===== src/rtl/spi_pkg.sv =====
// -----------------------------------------------------------------------------
// spi_pkg
// Definitions shared by the SPI slave and the master side of the link:
//   TRAN_WIDTH_DEF  default word length in bits (legal range 8..32)
//   CNT_W           width of the per-word bit counter
//   spi_state_e     slave frame-tracking FSM encoding
// -----------------------------------------------------------------------------
package spi_pkg;

   localparam int TRAN_WIDTH_DEF = 24;
   localparam int CNT_W          = 6;

   typedef enum logic [1:0] {
      s_Idle   = 2'd0,  // SS high, tx word follows i_SPI_Send_Data
      s_Active = 2'd1,  // frame armed from s_Idle, shifting words
      s_Flush  = 2'd2   // SS low but not armed; wait for SS high
   } spi_state_e;

endpackage


===== src/rtl/spi_sync_edge.sv =====
// -----------------------------------------------------------------------------
// spi_sync_edge
// Brings one asynchronous pin into the clk_i domain through two flops, then
// keeps a third flop so single-cycle rise/fall strobes can be derived.
//   clk_i   system clock
//   rst_i   synchronous active-high reset; all three flops load RST_VAL
//   d_i     asynchronous pin
//   sync_o  synchronized level
//   rise_o  one-cycle strobe on a synchronized 0->1 transition
//   fall_o  one-cycle strobe on a synchronized 1->0 transition
// -----------------------------------------------------------------------------
module spi_sync_edge #(
   parameter logic RST_VAL = 1'b0
) (
   input  logic clk_i,
   input  logic rst_i,
   input  logic d_i,
   output logic sync_o,
   output logic rise_o,
   output logic fall_o
);

   logic meta_q;
   logic sync_q;
   logic dly_q;

   always_ff @(posedge clk_i) begin
      if (rst_i) begin
         meta_q <= RST_VAL;
         sync_q <= RST_VAL;
         dly_q  <= RST_VAL;
      end else begin
         meta_q <= d_i;
         sync_q <= meta_q;
         dly_q  <= sync_q;
      end
   end

   assign sync_o = sync_q;
   assign rise_o = sync_q & ~dly_q;
   assign fall_o = ~sync_q & dly_q;

endmodule


===== src/rtl/spi_slave.sv =====
// -----------------------------------------------------------------------------
// spi_slave
// SPI slave, SCLK idle low, MOSI sampled on SCLK falling edges, MISO advanced
// on SCLK rising edges, MSB first. Everything runs on c_clk_100m; the SPI pins
// are oversampled (SCLK up to c_clk_100m/8).
//   c_clk_100m           system clock
//   i_rst                synchronous active-high reset
//   i_SPI_Send_Data      word returned on MISO, frozen at the start of a word
//   o_SPI_Send_Load_ack  toggles whenever a send word is frozen
//   o_SPI_Receive_Sync   toggles once per completed received word
//   o_SPI_Receive_Data   last completed received word
//   o_Error_Count        frames aborted mid-word, saturating at 255
//   i_SPI_Clk/SS/MOSI    asynchronous SPI pins, SS active low
//   o_SPI_MISO           serial data out (MSB of the tx shift register)
//   o_SPI_MISO_oe        high while synchronized SS is low
//   o_Dbg_State          current FSM state for observation
//
// Handshake: there is no valid/ready flow control. Each toggle of
// o_SPI_Receive_Sync marks o_SPI_Receive_Data as a new word, stable until the
// next toggle; each toggle of o_SPI_Send_Load_ack marks that i_SPI_Send_Data
// was just captured and the next word may be presented.
// -----------------------------------------------------------------------------
module spi_slave
   import spi_pkg::*;
#(
   parameter int TRAN_WIDTH = TRAN_WIDTH_DEF
) (
   input  logic                  c_clk_100m,
   input  logic                  i_rst,
   input  logic [TRAN_WIDTH-1:0] i_SPI_Send_Data,
   output logic                  o_SPI_Send_Load_ack,
   output logic                  o_SPI_Receive_Sync,
   output logic [TRAN_WIDTH-1:0] o_SPI_Receive_Data,
   output logic [7:0]            o_Error_Count,
   input  logic                  i_SPI_Clk,
   input  logic                  i_SPI_SS,
   input  logic                  i_SPI_MOSI,
   output logic                  o_SPI_MISO,
   output logic                  o_SPI_MISO_oe,
   output spi_state_e            o_Dbg_State
);

   localparam logic [CNT_W-1:0] WIDTH_CNT = CNT_W'(TRAN_WIDTH);

   logic sclk_sync, sclk_rise, sclk_fall;
   logic ss_sync, ss_rise, ss_fall;
   logic mosi_sync, mosi_rise, mosi_fall;

   spi_sync_edge #(.RST_VAL(1'b0)) u_sync_sclk (
      .clk_i (c_clk_100m), .rst_i (i_rst), .d_i (i_SPI_Clk),
      .sync_o(sclk_sync), .rise_o(sclk_rise), .fall_o(sclk_fall)
   );

   spi_sync_edge #(.RST_VAL(1'b1)) u_sync_ss (
      .clk_i (c_clk_100m), .rst_i (i_rst), .d_i (i_SPI_SS),
      .sync_o(ss_sync), .rise_o(ss_rise), .fall_o(ss_fall)
   );

   spi_sync_edge #(.RST_VAL(1'b0)) u_sync_mosi (
      .clk_i (c_clk_100m), .rst_i (i_rst), .d_i (i_SPI_MOSI),
      .sync_o(mosi_sync), .rise_o(mosi_rise), .fall_o(mosi_fall)
   );

   spi_state_e            state_q;
   logic [CNT_W-1:0]      cnt_q;
   logic [TRAN_WIDTH-1:0] rx_q;
   logic [TRAN_WIDTH-1:0] tx_q;
   logic                  armed_q;   // a falling edge was seen in this word
   logic [1:0]            settle_q;  // synchronizers refilled from the pins
   logic [TRAN_WIDTH-1:0] rx_data_q;
   logic                  rx_sync_q;
   logic                  ack_q;
   logic [7:0]            err_q;

   logic [TRAN_WIDTH-1:0] rx_d;
   logic [CNT_W-1:0]      cnt_d;
   logic                  word_done;

   assign rx_d      = {rx_q[TRAN_WIDTH-2:0], mosi_sync};
   assign cnt_d     = cnt_q + 1'b1;
   assign word_done = (cnt_d == WIDTH_CNT);

   // Pin-level observations not needed by the frame logic.
   logic unused_sigs;
   assign unused_sigs = ^{sclk_sync, mosi_rise, mosi_fall, rx_q[TRAN_WIDTH-1]};

   always_ff @(posedge c_clk_100m) begin
      if (i_rst) begin
         state_q   <= s_Flush;
         cnt_q     <= '0;
         rx_q      <= '0;
         tx_q      <= '0;
         armed_q   <= 1'b0;
         settle_q  <= 2'd0;
         rx_data_q <= '0;
         rx_sync_q <= 1'b0;
         ack_q     <= 1'b0;
         err_q     <= 8'd0;
      end else begin
         // The SS synchronizer resets to "high"; wait until it holds real pin
         // samples so a frame already in progress is not mistaken for idle.
         if (settle_q != 2'd3) begin
            settle_q <= settle_q + 2'd1;
         end

         case (state_q)
            s_Flush: begin
               if ((settle_q == 2'd3) && ss_sync) begin
                  state_q <= s_Idle;
               end
            end

            s_Idle: begin
               // Tracking load keeps the MSB on MISO before SS falls; the load
               // in the SS-fall cycle is the one that freezes the word.
               tx_q <= i_SPI_Send_Data;
               if (ss_fall) begin
                  state_q <= s_Active;
                  cnt_q   <= '0;
                  rx_q    <= '0;
                  armed_q <= 1'b0;
                  ack_q   <= ~ack_q;
               end
            end

            s_Active: begin
               // SS rising has priority over any coincident SCLK edge.
               if (ss_rise) begin
                  state_q <= s_Idle;
                  cnt_q   <= '0;
                  if ((cnt_q != '0) && (err_q != 8'hFF)) begin
                     err_q <= err_q + 8'd1;
                  end
               end else if (sclk_fall) begin
                  rx_q <= rx_d;
                  if (word_done) begin
                     rx_data_q <= rx_d;
                     rx_sync_q <= ~rx_sync_q;
                     cnt_q     <= '0;
                     tx_q      <= i_SPI_Send_Data;
                     ack_q     <= ~ack_q;
                     armed_q   <= 1'b0;
                  end else begin
                     cnt_q   <= cnt_d;
                     armed_q <= 1'b1;
                  end
               end else if (sclk_rise && armed_q) begin
                  // The rising edge that opens a word leaves the MSB in place.
                  tx_q <= {tx_q[TRAN_WIDTH-2:0], 1'b0};
               end
            end

            default: state_q <= s_Flush;
         endcase
      end
   end

   assign o_SPI_Send_Load_ack = ack_q;
   assign o_SPI_Receive_Sync  = rx_sync_q;
   assign o_SPI_Receive_Data  = rx_data_q;
   assign o_Error_Count       = err_q;
   assign o_SPI_MISO          = tx_q[TRAN_WIDTH-1];
   assign o_SPI_MISO_oe       = ~ss_sync;
   assign o_Dbg_State         = state_q;

endmodule


===== config.mk =====
export PLATFORM = asap7
export DESIGN_NAME = spi_slave
export DESIGN_NICKNAME = d
export VERILOG_FILES = /design/src/rtl/spi_pkg.sv /design/src/rtl/spi_sync_edge.sv /design/src/rtl/spi_slave.sv
export SDC_FILE = /design/constraint.sdc
export NUM_CORES = 1
export LEC_CHECK = 0
export BUFFER_PORTS_ARGS = -buffer_cell BUFx2_ASAP7_75t_R
export CORE_MARGIN = 1
export CORE_UTILIZATION = 55
export CORNER = BC
export DETAILED_ROUTE_END_ITERATION = 12
export PLACE_DENSITY = 0.85
export SLEW_MARGIN = 10
export SYNTH_ARGS = -nofsm -noshare
export SYNTH_HDL_FRONTEND = slang
export SYNTH_SLANG_ARGS = --single-unit

===== constraint.sdc =====
# times in ps, capacitances in fF
create_clock -name c_clk_100m -period 330 [get_ports c_clk_100m]
set_clock_uncertainty 15 [all_clocks]
set_input_delay 33 -clock c_clk_100m [delete_from_list [all_inputs] [get_ports c_clk_100m]]
set_output_delay 33 -clock c_clk_100m [all_outputs]
set_load 0.5 [all_outputs]

==> impl_metrics.py, run 1 <==
metrics = {
    "critical_path": {
        "rr_worst_depth": 6,
        "r2r-end": "tx_q[0]",
        "worst_path_max_delay_cell": "DFFHQNx1",
        "path_class": "reg2reg",
        "cp_cell_sequence": "OR3x2 > OR4x1 > AO221x1 > BUFx3 > AND2x2 > OA21x2",
        "required_ps": 363,
        "reg2reg_from": "cnt_q[1]",
        "critPathCaptureType": "flip-flop",
        "path_delay_family": "simple AND/OR/NAND/NOR gates",
        "timing.critical_path.buf_inv": 1,
        "crit_path_start_kind": "flip-flop",
        "r2r_slack_ps": 55,
        "critical_path.max_fanout": 48,
        "arrival_ps": 308,
        "cp_slowest_stage_delay_ps": 52,
    },
    "cells_and_area": {
        "multiInputGateArea_um2": 30.3,
        "fillers": 563,
        "fin_area_um2": 73.8,
        "seq_area_um2": 29.2,
        "areaGrowthSynthToFinish_pct": 14.3,
        "final_cells": 657,
        "drive_gt1_share_pct": 34.9,
        "final_core_utilization_pct": 64.9,
        "num-nets-final": 604,
        "antenna_cells": 0,
    },
    "power": {
        "swShare_pct": 22.0,
        "irDropWorstVdd_mv": 5.70,
        "p_int_uw": 663,
        "p_comb_share_pct": 7.0,
        "p_leak_uw": 0.0469,
        "seqPwrFrac_pct": 56.0,
        "power.switching_uw": 187,
        "clkPwrFrac_pct": 37.0,
        "power.density_mw_per_mm2": 11500,
    },
    "yosys": {
        "ys_types": 32,
        "synth_area_um2": 64.6,
        "syn_area_per_cell_um2": 0.130,
        "synthTopCellsByCount": "DFFHQNx1, NAND2x1, NOR2x1",
        "yosys.area.top_type": "DFFHQNx1",
        "ys_seq_area_share_pct": 45.1,
        "yosys_warnings": 1,
        "synth-async-reset-ratio_pct": 0,
        "synthFlopType": "DFFHQNx1",
        "synth_top_area_share_pct": 45.1,
        "synth-seq-cells": 100,
        "synth_cells": 497,
        "yosys-top-cells-area": "DFFHQNx1, OA211x2, NAND2x1, NOR2x1, AO21x1",
        "yosysMostFrequentCell": "DFFHQNx1",
        "syn-num-nets": 526,
    },
    "detailed_routing": {
        "top_layer_used": "M5",
        "dr.first_iter.drc_count": 141,
        "dr_wl_m4_um": 86,
        "wl_m3_um": 502,
        "wirelength_um": 1030,
        "m2_length_um": 401,
        "route.detailed.drc": 0,
        "via_per_inst": 6.59,
        "ant_nets": 0,
        "vias": 4330,
        "firstDrtPassIters": 4,
        "wl_per_cell_um": 1.57,
    },
    "place": {
        "port_buffers": 66,
        "dp.cells": 612,
        "place.gp.congestion": 0.518,
        "placed_area_um2": 69.5,
        "dp_hpwl_um": 689,
    },
    "sta": {
        "worst_slew_pin_slew_ps": 127,
        "min_period_ps": 275,
        "rsz0062_at_grt": "false",
        "hold_violations": 0,
        "period_share_pct": 83.2,
        "finalSetupViolCount": 0,
        "finalMaxSlewViolations": 0,
        "maxSlewHeadroom_pct": 60.4,
        "setup-tns-final_ps": 0,
        "timing.fmax_mhz": 3640,
    },
    "clocking": {
        "cts.sinks": 100,
        "ctsResizeCount": 0,
        "clock_latency_ps": 49,
        "htree_levels": 3,
        "clkTransAtPathRegs_ps": 20,
        "cts_tree": "done",
        "cts_root_buf": "BUFx4",
        "clk_path_buf_depth": 2,
        "numCtsBuffers": 9,
    },
    "global_route": {
        "grt_pass1_wl_um": 1760,
        "overflow": 0,
        "grt_use_total_pct": 7.86,
        "grt_start_max_net_pins": 50,
        "grt_pass1_vias": 4141,
    },
    "run_status": {
        "status": "finished clean",
    },
    "run": {
        "cap_violations": 0,
    },
    "min_path": {
        "hold_start": "i_SPI_Send_Data[2]",
        "holdPathEnd": "tx_q[2]",
        "hold_path.class": "in2reg",
        "holdPathStages": 3,
    },
    "die": {
        "die_width_um": 12.8,
        "core-area_um2": 114,
        "dieArea_um2": 165,
        "start_util_pct": 56.8,
        "ioPinCount": 67,
        "rows": 39,
        "die_height_um": 12.8,
    },
}
[layout by cell type (no fill, tap or decap), types with 2 or more instances in the layout]
cell type | netlist | routed
AND2x2 | 11 | 11
AND3x1 | 31 | 31
AND4x1 | 10 | 10
AO21x1 | 51 | 51
AOI21x1 | 5 | 5
BUFx2 | 26 | 98
BUFx24 | 0 | 2
BUFx3 | 6 | 4
BUFx4 | 0 | 9
BUFx6f | 3 | 2
DFFHQNx1 | 100 | 100
INVx1 | 50 | 50
INVx2 | 2 | 2
NAND2x1 | 55 | 55
NOR2x1 | 54 | 54
OA211x2 | 51 | 51
OA21x2 | 9 | 9
OAI21x1 | 3 | 3
OR2x2 | 3 | 3
OR3x1 | 4 | 4
OR4x1 | 7 | 7
XNOR2x2 | 4 | 4
[worst max-delay path by stage]
stage	startpoint	endpoint	cells after the start
2_1_floorplan	cnt_q[1]	tx_q[10]	6
3_3_place_gp	o_Dbg_State[1]	armed_q	7
3_5_place_dp	o_Dbg_State[1]	armed_q	7
4_1_cts	o_Dbg_State[1]	armed_q	7
5_1_grt	cnt_q[1]	tx_q[14]	6
6_report	cnt_q[1]	tx_q[0]	6
[worst min-delay path, delay by kind of cell]
kind                   cells  cell delay (ps)
buffers and inverters      1               11
AO/OA/AOI/OAI              2               34
[cell families (layout without fill, tap and decap cells)]
| group | after synthesis | count (layout) | synth area share, % |
|---|---|---|---|
| fa+ha+maj | 1 | 1 | 0.203 |
| simple gates | 179 | 179 | 24.9 |
| buf+inv | 87 | 169 | 7.99 |
| compound gates | 126 | 126 | 20.8 |
| xor+xnor | 4 | 4 | 0.993 |
| flops | 100 | 100 | 45.1 |
[area by class of cell]
class / instances / share of cell area (%)
Clock buffer: 14 / 2.79
Sequential cell: 100 / 39.5
Timing Repair Buffer: 102 / 10.4
Multi-Input combinational cell: 310 / 41.0
Tap cell: 78 / 3.08
Clock inverter: 1 / 0.138
Inverter: 52 / 3.12
[per-layer routing]
layer,GRT usage [%],vias up
M7,0,-
M6,0,0
M5,2.98,0
M4,2.72,45
M3,15.8,200
M2,16.9,2257
M1,-,1828
[flip-flops by register name, indices dropped and copies added (netlist names), 2 cells and up]
signal,flops
cnt_q,6
o_Dbg_State,2
o_Error_Count,8
o_SPI_Receive_Data,24
rx_q,23
settle_q,2
tx_q,24
[power by group through the flow]
stage                     clock network, µW  registers, µW  logic (µW)
after floorplan                           0            493        44.3
after global placement                    0            495        50.5
after detailed placement                  0            495        51.4
after CTS                               317            476        55.4
after global routing                    330            477        62.5
final                                   314            476        59.4
[metrics by stage]
stage | hold WS (ps) | worst slack [ps] | total power, µW
after global placement | 15.7 | 64.3 | 545
after global routing | 0.160 | 51.2 | 869
final | 1.84 | 55.3 | 850
after floorplan | 15.4 | 97.9 | 537
after CTS | 0.0154 | 63.1 | 849
after detailed placement | 15.9 | 60.5 | 546
[repair_timing]
action	CTS	global route
hold buffers	15	15
setup buffers	0	0
hold endpoints to repair	12	15
endpoints found under the setup margin	0	0
No activity file was read; power rests on OpenSTA's default activity.
==> inputs of run 2 (changes only) <==
Clock period 330 ps to 271 ps, I/O delays scaled along.
==> run 2 against run 1 <==
  * Die area unchanged
  * Sequential share of layout area decreased by 0.97 points
  * Critical path depth unchanged
  * Critical path type unchanged
==> impl_metrics.py, run 2 (same netlist as run 1, synthesis figures left out) <==
metrics = {
    "run_status": {
        "status": "finished clean",
    },
    "global_route": {
        "grt_use_total_pct": 8.02,
        "grt_pass1_wl_um": 1790,
        "overflow": 0,
        "grt_pass1_vias": 4191,
        "grt_start_max_net_pins": 49,
    },
    "cells_and_area": {
        "multiInputGateArea_um2": 30.3,
        "drive_gt1_share_pct": 36.0,
        "areaGrowthSynthToFinish_pct": 17.1,
        "fillers": 544,
        "seq_area_um2": 29.2,
        "final_cell_mix": "DFFHQNx1, BUFx2, NAND2x1, NOR2x1",
        "num-nets-final": 613,
        "antenna_cells": 0,
    },
    "sta": {
        "setup-tns-final_ps": 0,
        "hold_violations": 0,
        "timing.fmax_mhz": 3850,
        "min_period_ps": 260,
        "maxSlewHeadroom_pct": 71.4,
        "finalSetupViolCount": 0,
        "worst_slew_pin_slew_ps": 91.4,
        "hold_ws_ps": 3.50,
        "period_share_pct": 95.9,
        "finalMaxSlewViolations": 0,
        "setup_ws_ps": 11.0,
        "rsz0062_at_grt": "false",
    },
    "run": {
        "cap_violations": 0,
    },
    "power": {
        "irDropWorstVdd_mv": 8.69,
        "swShare_pct": 22.0,
        "power.density_mw_per_mm2": 14800,
        "p_total_uw": 1120,
        "power.switching_uw": 246,
        "p_comb_share_pct": 6.6,
        "clkPwrFrac_pct": 41.6,
        "p_leak_uw": 0.0486,
        "seqPwrFrac_pct": 51.8,
        "p_int_uw": 873,
    },
    "clocking": {
        "cts_setup_buffers": 0,
        "cts.sinks": 100,
        "clock_latency_ps": 49,
        "clk_path_buf_depth": 2,
        "cts_tree": "done",
        "htree_levels": 3,
        "numCtsBuffers": 9,
        "clkTransAtPathRegs_ps": 23,
        "cts_root_buf": "BUFx4",
    },
    "detailed_routing": {
        "wirelength_um": 1060,
        "wl_per_cell_um": 1.59,
        "firstDrtPassIters": 4,
        "dr.first_iter.drc_count": 144,
        "vias": 4365,
        "ant_nets": 0,
        "via_per_inst": 6.54,
        "route.detailed.drc": 0,
    },
    "place": {
        "place.gp.congestion": 0.594,
        "dp_slack_ps": 23.5,
        "dp_hpwl_um": 703,
        "port_buffers": 66,
    },
    "critical_path": {
        "reg2reg_from": "cnt_q[1]",
        "crit_path_start_kind": "flip-flop",
        "critPathCaptureType": "flip-flop",
        "path_class": "reg2reg",
        "r2r-end": "tx_q[4]",
        "arrival_ps": 285,
        "crit_start": "cnt_q[1]",
        "rr_worst_depth": 6,
        "crit_end": "tx_q[4]",
        "r2r_slack_ps": 11,
        "required_ps": 296,
        "critical_path.max_fanout": 48,
    },
    "die": {
        "die_width_um": 12.8,
        "core-area_um2": 114,
        "die_height_um": 12.8,
        "start_util_pct": 56.8,
        "ioPinCount": 67,
        "dieArea_um2": 165,
        "rows": 39,
    },
    "min_path": {
        "hold_path.class": "in2reg",
    },
}
==> run 2: changes by cell type in the layout (fill, tap and decap cells not counted) <==
cell          before  now
BUFx24             2    3
BUFx4f             1    0
BUFx12             0    1
CKINVDCx6p67       0    1
CKINVDCx5p33       0    1
BUFx2             98  100
BUFx3              4    9
INVx5              1    0
BUFx6f             2    3
==> run 2: timing repair <==
action,CTS,global route
endpoints found under the hold margin,27,0
resized for setup,0,0
hold buffers,33,0
==> run 2: cell type report <==
class / count / area share [%]
clock buffers: 14 / 3.35
well taps: 78 / 3.01
clock inverters: 2 / 0.886
flip-flops and latches: 100 / 38.5
inverters: 52 / 3.04
multi-input cells: 310 / 40.0
repair buffers: 111 / 11.2
==> run 2: stage by stage <==
stage	utilization [%]	cells	cell area [µm²]
floorplan	-	497	64.6
global placement	61.6	618	70.0
detailed placement	61.6	618	70.0
CTS	66.5	667	75.7
global route	66.5	667	75.7
finish	66.5	667	75.7
==> run 2: worst min-delay path by stage <==
stage	from	endpoint	slack, ps	cells past startpoint
2_1_floorplan	i_SPI_MOSI	u_sync_mosi.meta_q	14	1
3_3_place_gp	u_sync_ss.meta_q	u_sync_ss.sync_o	15	1
3_5_place_dp	u_sync_ss.meta_q	u_sync_ss.sync_o	16	1
4_1_cts	i_SPI_Send_Data[0]	tx_q[0]	0.9	5
5_1_grt	i_SPI_Send_Data[0]	tx_q[0]	2	5
6_report	i_SPI_Send_Data[0]	tx_q[0]	4	5
==> run 2: worst max-delay path, stage by stage, from the launching register on <==
cell      delay [ps]
DFFHQNx1          53
OR3x2             38
OR4x1             37
AO221x1           26
BUFx6f            23
NAND2x1           16
OA211x2           21
==> run 2: power by group through the flow <==
| stage | combinational [µW] | clock, µW | sequential, µW |
|---|---|---|---|
| 3_3_place_gp | 61.3 | 0 | 603 |
| 2_1_floorplan | 54.0 | 0 | 600 |
| 3_5_place_dp | 62.9 | 0 | 603 |
| 6_report | 73.6 | 465 | 580 |
| 5_1_grt | 77.2 | 483 | 581 |
| 4_1_cts | 73.1 | 468 | 580 |
==> run 2: metal layers <==
metal	wire, µm	share of wire, %	track usage, %	up-vias
M5	40	3.8	2.83	0
M6	0	0	0	0
M7	0	0	0	-
M1	-	-	-	1847
M4	100	9.4	3.28	42
M3	520	49	16.3	213
M2	397	37	16.9	2263
==> inputs of run 3 (changes only) <==
--- a/config.mk
+++ b/config.mk
@@ -10,4 +10,5 @@
 export CORE_UTILIZATION = 55
 export CORNER = BC
+export CTS_CLUSTER_SIZE = 28
 export DETAILED_ROUTE_END_ITERATION = 12
 export PLACE_DENSITY = 0.85
==> constraint.sdc (replaced) <==
# times in ps, capacitances in fF
create_clock -name c_clk_100m -period 271 [get_ports c_clk_100m]
set_clock_uncertainty 15 [all_clocks]
set_input_delay 81.3 -clock c_clk_100m [delete_from_list [all_inputs] [get_ports c_clk_100m]]
set_output_delay 81.3 -clock c_clk_100m [all_outputs]
set_load 0.5 [all_outputs]
==> run 3 against run 2 <==
  * Fmax is 5.5% higher
  * Critical path type unchanged
  * Sequential cell count stayed put
  * Final area is 4.7% lower
  * Non-clock buffer count is 33 lower
  * Largest cell class unchanged
  * Setup slack better by 13 ps
  * Clock power is 22% lower
  * Sequential share of layout area is 1.9 points higher
  * Critical path depth stayed put
  * Via count is 1.7% lower
  * Cell count is 4.9% lower
  * Largest power group unchanged
  * Register-to-register slack better by 13 ps
==> impl_metrics.py, run 3 (same netlist as run 1, synthesis figures left out) <==
metrics = {
    "clocking": {
        "ctsHoldBuffers": 0,
        "clkTransAtPathRegs_ps": 23,
        "ctsResizeCount": 0,
        "clk_path_buf_depth": 2,
        "cts_root_buf": "BUFx4",
        "cts_setup_buffers": 0,
        "cts.sinks": 100,
        "htree_levels": 3,
        "cts_tree": "done",
        "numCtsBuffers": 9,
        "clock_latency_ps": 50,
    },
    "cells_and_area": {
        "final_cell_mix": "DFFHQNx1, BUFx2, NAND2x1, NOR2x1",
        "final_common_cell": "DFFHQNx1",
        "antenna_cells": 0,
        "drive_gt1_share_pct": 32.2,
        "num-nets-final": 580,
        "areaGrowthSynthToFinish_pct": 11.6,
    },
    "detailed_routing": {
        "firstDrtPassIters": 4,
        "via_per_inst": 6.76,
        "m2_length_um": 388,
        "dr.first_iter.drc_count": 157,
        "ant_nets": 0,
        "dr_wl_m4_um": 99,
        "wl_per_cell_um": 1.64,
        "route.detailed.drc": 0,
        "wirelength_um": 1040,
        "vias": 4289,
        "wl_m3_um": 516,
    },
    "min_path": {
        "hold_path.class": "reg2reg",
    },
    "power": {
        "swShare_pct": 23.5,
        "p_comb_share_pct": 6.3,
        "irDropWorstVdd_mv": 7.07,
        "power.switching_uw": 236,
        "seqPwrFrac_pct": 57.7,
        "p_int_uw": 769,
        "power.density_mw_per_mm2": 13900,
        "clkPwrFrac_pct": 36.0,
        "p_leak_uw": 0.0464,
    },
    "critical_path": {
        "crit_path_start_kind": "flip-flop",
        "critical_path.max_fanout": 48,
        "arrival_ps": 273,
        "critPathCaptureType": "flip-flop",
        "required_ps": 298,
        "path_class": "reg2reg",
    },
    "die": {
        "dieArea_um2": 165,
        "core-area_um2": 114,
        "die_width_um": 12.8,
        "rows": 39,
        "ioPinCount": 67,
        "die_height_um": 12.8,
        "start_util_pct": 56.8,
    },
    "place": {
        "port_buffers": 66,
        "place.gp.congestion": 0.604,
        "dp_hpwl_um": 717,
    },
    "sta": {
        "maxSlewHeadroom_pct": 78.0,
        "setup-tns-final_ps": 0,
        "finalMaxSlewViolations": 0,
        "finalSetupViolCount": 0,
        "hold_violations": 0,
        "min_period_ps": 246,
        "worst_slew_pin_slew_ps": 70.3,
        "rsz0062_at_grt": "false",
        "period_share_pct": 91.0,
        "hold_ws_ps": 13.8,
        "timing.fmax_mhz": 4060,
    },
    "global_route": {
        "grt_pass1_wl_um": 1730,
        "grt_pass1_vias": 4054,
        "grt_start_max_net_pins": 49,
        "grt_use_total_pct": 7.86,
        "overflow": 0,
    },
    "run_status": {
        "status": "finished clean",
    },
    "run": {
        "cap_violations": 0,
    },
}
[run 3: cell count changes in the layout (fill, tap and decap cells not counted)]
cell and change:
INVx3 +3, CKINVDCx6p67 -1, BUFx24 -2, BUFx2 -33
CKINVDCx5p33 -1, INVx6 +1, BUFx3 -1, BUFx6f +1
[run 3: path summary, 6_finish.rpt]
kind / startpoint / depth (start not counted) / end / slack (ps)
max: cnt_q[2] / 6 / tx_q[6] / 25
min: u_sync_ss.meta_q / 1 / u_sync_ss.sync_o / 14
max reg2reg: cnt_q[2] / 6 / tx_q[6] / 25
min reg2reg: u_sync_ss.meta_q / 1 / u_sync_ss.sync_o / 14
[run 3: stage by stage]
step                cell area, µm²  instances  util (%)  setup slack, ps  power [µW]
global placement              70.1        618      61.6             34.0         665
floorplan                     64.6        497         -             38.9         654
finish                        72.1        634      63.4             24.5        1010
global route                  72.1        634      63.4             22.5        1030
detailed placement            70.1        618      61.6             30.3         666
CTS                           72.1        634      63.4             30.1        1010
[run 3: layout make-up]
class,instances,area (µm²)
clock buffers,12,1.66
clock inverters,4,0.335
fillers,598,41.6
inverters,52,2.30
multi-input cells,310,30.3
flip-flops and latches,100,29.2
well taps,78,2.27
repair buffers,78,6.09
[run 3: per-layer routing]
layer  track usage, %  vias up  share of wire (%)
M1                  -     1781                  -
M2               16.9     2242                 37
M3               15.8      222                 50
M4               2.99       44                9.5
M5               2.91        0                3.3
M6                  0        0                  0
M7                  0        -                  0
[run 3: critical path: stages (launching register included)]
cell and delay (ps):
DFFHQNx1 47, OR3x2 36, OR4x1 38, AO221x1 27, BUFx6f 22, NAND2x1 16, OA211x2 21
[run 3: power by group through the flow]
stage / registers [µW] / clock network [µW] / logic [µW]
after floorplan: 600 / 0 / 54.0
after global placement: 603 / 0 / 62.0
after detailed placement: 603 / 0 / 63.3
after CTS: 580 / 364 / 63.6
after global routing: 581 / 378 / 66.8
final: 580 / 362 / 63.5
